`src/rtl/fetch_pkg.sv`:
```
// fetch_pkg: shared types, constants and helpers for the fetch-side aligner.
package fetch_pkg;
  typedef enum logic [1:0] {EMPTY, WORD, CROSS, CROSSW} align_state_t;
  localparam int HALF_W = 16;
  localparam int HALVES = 4;
  typedef logic [$clog2(HALVES)-1:0] hoff_t;
  function automatic logic is_rvc(input logic [HALF_W-1:0] half);
    return half[1:0] != 2'b11;
  endfunction
endpackage

```
`src/rtl/inst_half_sel.sv`:
```
// inst_half_sel: picks half[off] and half[off+1] of a fetch word, classifies it and gives the offset advance.
// Compressed classification only exists when INST_ALIGN_RVC_EN is defined.
module inst_half_sel
  import fetch_pkg::*;
#(
  parameter int FETCH_W = 64
) (
  input  logic [FETCH_W-1:0] word_i,
  input  hoff_t              off_i,
  output logic [HALF_W-1:0]  h0_o,
  output logic [HALF_W-1:0]  h1_o,
  output logic               rvc_o,
  output logic [2:0]         adv_o
);
  hoff_t off_n;
  assign off_n = off_i + 2'd1;
  assign h0_o = word_i[{off_i, 4'b0} +: HALF_W];
  assign h1_o = word_i[{off_n, 4'b0} +: HALF_W];
`ifdef INST_ALIGN_RVC_EN
  assign rvc_o = is_rvc(h0_o);
`else
  assign rvc_o = 1'b0;
`endif
  assign adv_o = rvc_o ? 3'd1 : 3'd2;
endmodule

```
`src/rtl/inst_align.sv`:
```
// inst_align: splits 64-bit fetch words into one 16/32-bit instruction per cycle with PC and compressed flag.
// Define INST_ALIGN_RVC_EN for C-extension support (RVC and word-straddling 32-bit instructions).
module inst_align
  import fetch_pkg::*;
#(
  parameter int XLEN    = 64,
  parameter int FETCH_W = 64
) (
  input  logic               clk,
  input  logic               rst,
  input  logic               flush,
  input  logic [XLEN-1:0]    redirect_pc,
  input  logic               fetch_valid,
  output logic               fetch_ready,
  input  logic [FETCH_W-1:0] fetch_data,
  input  logic [XLEN-1:0]    fetch_pc,
  output logic               inst_valid,
  input  logic               inst_ready,
  output logic [31:0]        inst,
  output logic [XLEN-1:0]    inst_pc,
  output logic               inst_rvc
);
  align_state_t st_q, st_d;
  hoff_t off_q, off_d;
  logic [FETCH_W-1:0] word_q;
  logic [XLEN-1:0] wpc_q, hpc_q;
  logic [HALF_W-1:0] hold_q, h0, h1;
  logic [2:0] adv, sum;
  logic rvc, straddle, fetch_hs, unused_ok;
  inst_half_sel #(.FETCH_W(FETCH_W)) u_sel (
    .word_i(word_q),
    .off_i (off_q),
    .h0_o  (h0),
    .h1_o  (h1),
    .rvc_o (rvc),
    .adv_o (adv)
  );
  assign sum = {1'b0, off_q} + adv;
  assign fetch_hs = fetch_valid && fetch_ready;
  assign unused_ok = ^redirect_pc;
`ifdef INST_ALIGN_RVC_EN
  assign straddle = st_q == WORD && !rvc && off_q == 2'd3;
`else
  assign straddle = 1'b0;
  assign hold_q = '0;
  assign hpc_q = '0;
`endif
  always_comb begin
    inst_valid = (st_q == WORD && !straddle) || st_q == CROSSW;
    inst_rvc = st_q == WORD && rvc;
    inst = st_q == CROSSW ? {word_q[HALF_W-1:0], hold_q} : rvc ? {16'b0, h0} : {h1, h0};
    inst_pc = st_q == CROSSW ? hpc_q : wpc_q + {{(XLEN-3){1'b0}}, off_q, 1'b0};
    fetch_ready = st_q == EMPTY || st_q == CROSS || straddle || (st_q == WORD && inst_ready && sum[2]);
  end
  always_comb begin
    st_d = st_q;
    off_d = off_q;
    case (st_q)
      EMPTY: st_d = fetch_valid ? WORD : EMPTY;
      WORD: begin
        if (straddle) begin
          st_d = fetch_valid ? CROSSW : CROSS;
          off_d = '0;
        end else if (inst_ready) begin
          off_d = sum[1:0];
          st_d = !sum[2] ? WORD : fetch_valid ? WORD : EMPTY;
        end
      end
`ifdef INST_ALIGN_RVC_EN
      CROSS: st_d = fetch_valid ? CROSSW : CROSS;
      CROSSW: begin
        st_d = inst_ready ? WORD : CROSSW;
        off_d = inst_ready ? 2'd1 : off_q;
      end
`endif
      default: st_d = EMPTY;
    endcase
  end
  always_ff @(posedge clk) begin
    if (rst || flush) begin
      st_q <= EMPTY;
      word_q <= '0;
      wpc_q <= '0;
`ifdef INST_ALIGN_RVC_EN
      off_q <= rst ? 2'd0 : redirect_pc[2:1];
`else
      off_q <= rst ? 2'd0 : {redirect_pc[2], 1'b0};
`endif
    end else begin
      st_q <= st_d;
      off_q <= off_d;
      word_q <= fetch_hs ? fetch_data : word_q;
      wpc_q <= fetch_hs ? fetch_pc : wpc_q;
    end
  end
`ifdef INST_ALIGN_RVC_EN
  // the low half of a straddling instruction parks here until its upper half arrives
  always_ff @(posedge clk) begin
    if (rst || flush) begin
      hold_q <= '0;
      hpc_q <= '0;
    end else if (straddle) begin
      hold_q <= h0;
      hpc_q <= wpc_q + XLEN'(6);
    end
  end
`endif
endmodule

```
`config.mk`:
```
export PLATFORM = asap7
export DESIGN_NAME = inst_align
export DESIGN_NICKNAME = d
export VERILOG_FILES = /design/src/rtl/fetch_pkg.sv /design/src/rtl/inst_half_sel.sv /design/src/rtl/inst_align.sv
export SDC_FILE = /design/constraint.sdc
export NUM_CORES = 1
export LEC_CHECK = 0
export BUFFER_PORTS_ARGS = -buffer_cell BUFx2_ASAP7_75t_R
export CORE_MARGIN = 0.75
export CORE_UTILIZATION = 50
export CORNER = BC
export DETAILED_ROUTE_END_ITERATION = 7
export PLACE_DENSITY = 0.81
export SYNTH_ARGS = -nofsm -noshare
export SYNTH_HDL_FRONTEND = slang
export SYNTH_SLANG_ARGS = --single-unit
```
`constraint.sdc`:
```
# times in ps, capacitances in fF
create_clock -name clk -period 250 [get_ports clk]
set_input_delay 12.5 -clock clk [delete_from_list [all_inputs] [get_ports clk]]
set_output_delay 12.5 -clock clk [all_outputs]
set_load 0.5 [all_outputs]
```
### After elaboration in Yosys (flattened, before gate mapping)

Cells that the tools add are included.

* output and inout port bits: 99
* register bits after elaboration: 132

* mux-type cells: 10
* eq/ne operators: 4
* reduce and logical (&&, ||, !) cells: 11
* add/sub/neg operators: 3
* shift operators: 2

Operator list (number)
* 64-bit by 7-bit variable part select with 16-bit output: 2
* 64-bit by 3-bit adder with 64-bit output: 1
* 64-bit 2-to-1 mux: 1
* 32-bit 2-to-1 mux: 1
* 2-bit 2-to-1 mux: 5
* 2-bit == test (second input constant): 2
* 1-bit logical OR: 4
* 2-bit case mux with 2 select lines: 1
* 2-bit nonzero test: 2
* 2-bit by 2-bit adder with 3-bit output (second input constant): 1
* 1-bit logical AND: 3
* 2-bit by 1-bit adder with 2-bit output (second input constant): 1
* 2-bit by 1-bit == test with 1-bit output (second input constant): 1
* 2-bit logical NOT: 1
* 1-bit 2-to-1 mux: 2
* 2-bit != test (second input constant): 1
* 2-bit AND reduction: 1

### Longest topological paths before layout

* depth after elaboration: 5
* gate-level depth with buffers: 9

### Hierarchy

Synthesis repeated with hierarchy kept, for this count alone.

* cell total of the unflattened synthesis: 961
* area total of the unflattened synthesis: 115.824 um^2

By module, submodules not included
* inst_align: cells an instance 726, times used 1, area an instance 94.201 um^2, seq. area each 38.200 um^2
* inst_half_sel: cells an instance 235, times used 1, area an instance 21.622 um^2, seq. area each 0.000 um^2

### Least setup slack after synthesis

Ideal clock, no wire load.

* path type: reg2out
* start point: reg wpc_q[2]
* end point: out inst_pc[40]
* cell stages (with the launch flop): 8
* slack: 15.3 ps
* arrival time: 222.2 ps
* cells stage by stage: DFFHQNx1 > OR4x2 > OR3x1 > BUFx6f > OR4x1 > BUFx6f > OR4x1 > OA21x2

* cells in the longest elaborated chain, start to end: 2

RTL lines
* from (decl): RTL line inst_align.sv:26 `logic [XLEN-1:0] wpc_q, hpc_q;`
* from (signal assigned): RTL line inst_align.sv:93 `wpc_q <= fetch_hs ? fetch_pc : wpc_q;`
* 64-bit by 3-bit adder with 64-bit output: RTL line inst_align.sv:52 `inst_pc = st_q == CROSSW ? hpc_q : wpc_q + {{(XLEN-3){1'b0}}, off_q, 1'b0};`
* 64-bit 2-to-1 mux: RTL line inst_align.sv:52
* to (decl): RTL line inst_align.sv:20 `output logic [XLEN-1:0] inst_pc,`

Every way passes these cells.

### Worst setup path after layout

* start point: reg wpc_q[28]
* end point: out inst_pc[34]

Same word-level chain as after synthesis.

==> results.toml <==
[outcome]
outcome = "finished, violations left"
violations = "setup timing"

[die]
initial_core_util_pct = 51.15
fp.dieW_um = 15.56
rows = 51
pin_count = 296
coreArea_um2 = 193.3
dieHeight_um = 15.56
die-area_um2 = 242.2

[clocking]
clkTransAtPathRegs_ps = 15
clkLatencyLatePin_ps = 65
clock_sinks = 130
h-tree-depth = 4
cts-root-buf = "BUFx4"
cts_tree = "done"
cts_made_buffers = 17
cts_buffer_depth = 2

[routing]
wl_mm = 3.612
firstDrtPassIters = 4
vias = 11250
initialDrtViolationCount = 235
wl_per_cell_um = 2.317
ant_nets = 0
drc_errors = 0
via_per_inst = 7.215

[sta]
worst_slack_ps = -53.50
min_period_ps = 303.5
fin_crit_sh_pct = 121.4
hold_viol = 0
setup_viol = 54
timing.fmax_mhz = 3295
tns_ps = -1880
worst_pin_slew_ps = 107.3
max_slew_margin_pct = 66.46
rsz0062_at_grt = "yes"
report.final.slew_viol_count = 0
clock_skew_ps = 6.709

[synthesis]
syn_inst = 769
postSynthAreaPerCell_um2 = 0.1286
synth_warnings = 1
ys_ff_latch = 130
yosys.area.top_type_share_pct = 38.33
yosysTopAreaCell = "DFFHQNx1"
synth_area_um2 = 98.90
ys_types = 23
seq_area_frac_synth_pct = 38.33
synth_fp_nets = 966
synth.area.top_cells = "DFFHQNx1 (38%), OA211x2 (15%), NAND2x1 (11%)"

[power]
ir_drop_uv = 8880
p_leak_nw = 112.8
pwr_density_cell_nw_per_um2 = 14770

[placed_design]
dp_hpwl_mm = 1.715
portBuffers = 231
place_congestion = 0.5867
dpl.cell_count = 1090

[flow_run]
drv_cap = 0

[global_routing]
grt_first_pass_wirelength_mm = 4.598
grt_overflow = 0
grt_max_degree = 73
gr-usage-all-layers_pct = 14.61
grt_pass1_vias = 9306

[setup_path]
critical_path_class = "reg -> out"
crit_fanout = 6
start_kind = "register"
cp-end-kind = "primary output"
worstPathArrival_ps = 291
cp.required_ps = 238

[layout]
final_common_cell = "BUFx2"
nets = 1641
final_cell_mix = "BUFx2 (579), BUFx3 (129), OA211x2 (128), DFFHQNx1 (128), NAND2x1 (115)"
drive_gt1_share_pct = 68.09
areaGrowthSynthToFinish_pct = 63.39
fin_cells = 1559
antennaDiodeCount = 0

[worst_hold_path]
hold_path.class = "in -> reg"
## routing by layer
metal	up-vias	global-route usage (%)	routed length [µm]
M7	-	0	0
M6	0	0	0
M5	0	3.887	154
M4	195	5.501	499
M3	1172	30.86	1921
M2	5808	30.64	1037
M1	4073	-	-
## cell families (layout without fill, tap and decap cells)
logic type             after synthesis  count (layout)  share of synthesized area (%)
flip-flops                         130             130                          38.33
AND/OR/NAND/NOR                    242             242                          22.60
other                                1               1                        0.04423
AO/OA/AOI/OAI                      245             245                          27.17
XOR/XNOR                            25              25                          4.054
buffers and inverters              126             814                          7.799
## repair_timing
action	in CTS	in global routing
gates cloned	1	0
hold buffers	234	158
endpoints found under the setup margin	54	66
gates resized for setup	49	28
pin swaps	49	47
hold endpoints to repair	129	52
setup buffers	31	14
## final timing paths
check | start | to | slack (ps) | cells past startpoint
max | wpc_q[28] | inst_pc[34] | -53 | 7
min | fetch_data[54] | word_q[54] | 2 | 5
min reg2reg | word_q[26] | word_q[26] | 70 | 3
max reg2reg | off_q[1] | wpc_q[19] | 23 | 8
## layout make-up
cell class	count	area, µm²
clock inverter	12	2.945
fill	637	31.74
tap	102	2.974
tie	1	0.04374
timing repair buffer	724	56.15
inverter	58	2.581
sequential	130	37.94
clock buffer	20	4.680
multi-input combinational	512	54.28
## state kept, by name, summed over array words and instances (netlist names)
| name | flops |
|---|---|
| word_q | 64 |
| wpc_q | 64 |
| off_q | 1 |
| st_q | 1 |
## report_power, final
group | leakage, nW | internal [W] | switching (W)
Sequential | 21.3 | 0.000829 | 0.0000282
Combinational | 85.7 | 0.000306 | 0.000206
Clock | 5.80 | 0.000585 | 0.000433
## synthesized netlist by cell type
cell type    n
DFFHQNx1   130
OA211x2    128
NAND2x1    119
BUFx2       65
INVx1       58
AO21x1      47
OA21x2      41
OR4x1       40
OR3x1       31
XOR2x2      19
AOI21x1     14
NOR2x1      14
OR2x2       13
OR5x1       12
AOI22x1      9
AND2x2       8
OAI21x1      6
XNOR2x2      6
BUFx6f       3
NOR3x1       3
AND3x1       1
OR4x2        1
TIELOx1      1
## critical path, cell delays in order, from the launching register on
cell and delay, ps:
DFFHQNx1 44, OR4x1 34, OR4x1 33, OR4x1 35, BUFx6f 18, OR3x1 24, XOR2x2 25, BUFx3 11
## stage by stage
| stage | util [%] | area [µm²] | setup slack (ps) | hold WS [ps] | power (W) |
|---|---|---|---|---|---|
| CTS | 76.59 | 148.1 | -41.11 | -30.75 | 0.002293 |
| detailed placement | 61.66 | 119.2 | 8.962 | 25.65 | 0.001224 |
| floorplan | - | 98.90 | 15.35 | 7.234 | 0.001104 |
| global route | 83.58 | 161.6 | -57.28 | 1.039 | 0.002422 |
| global placement | 61.66 | 119.2 | 10.33 | 25.51 | 0.001223 |
| finish | 83.58 | 161.6 | -53.50 | 2.160 | 0.002387 |
No activity file was read; power rests on OpenSTA's default activity.
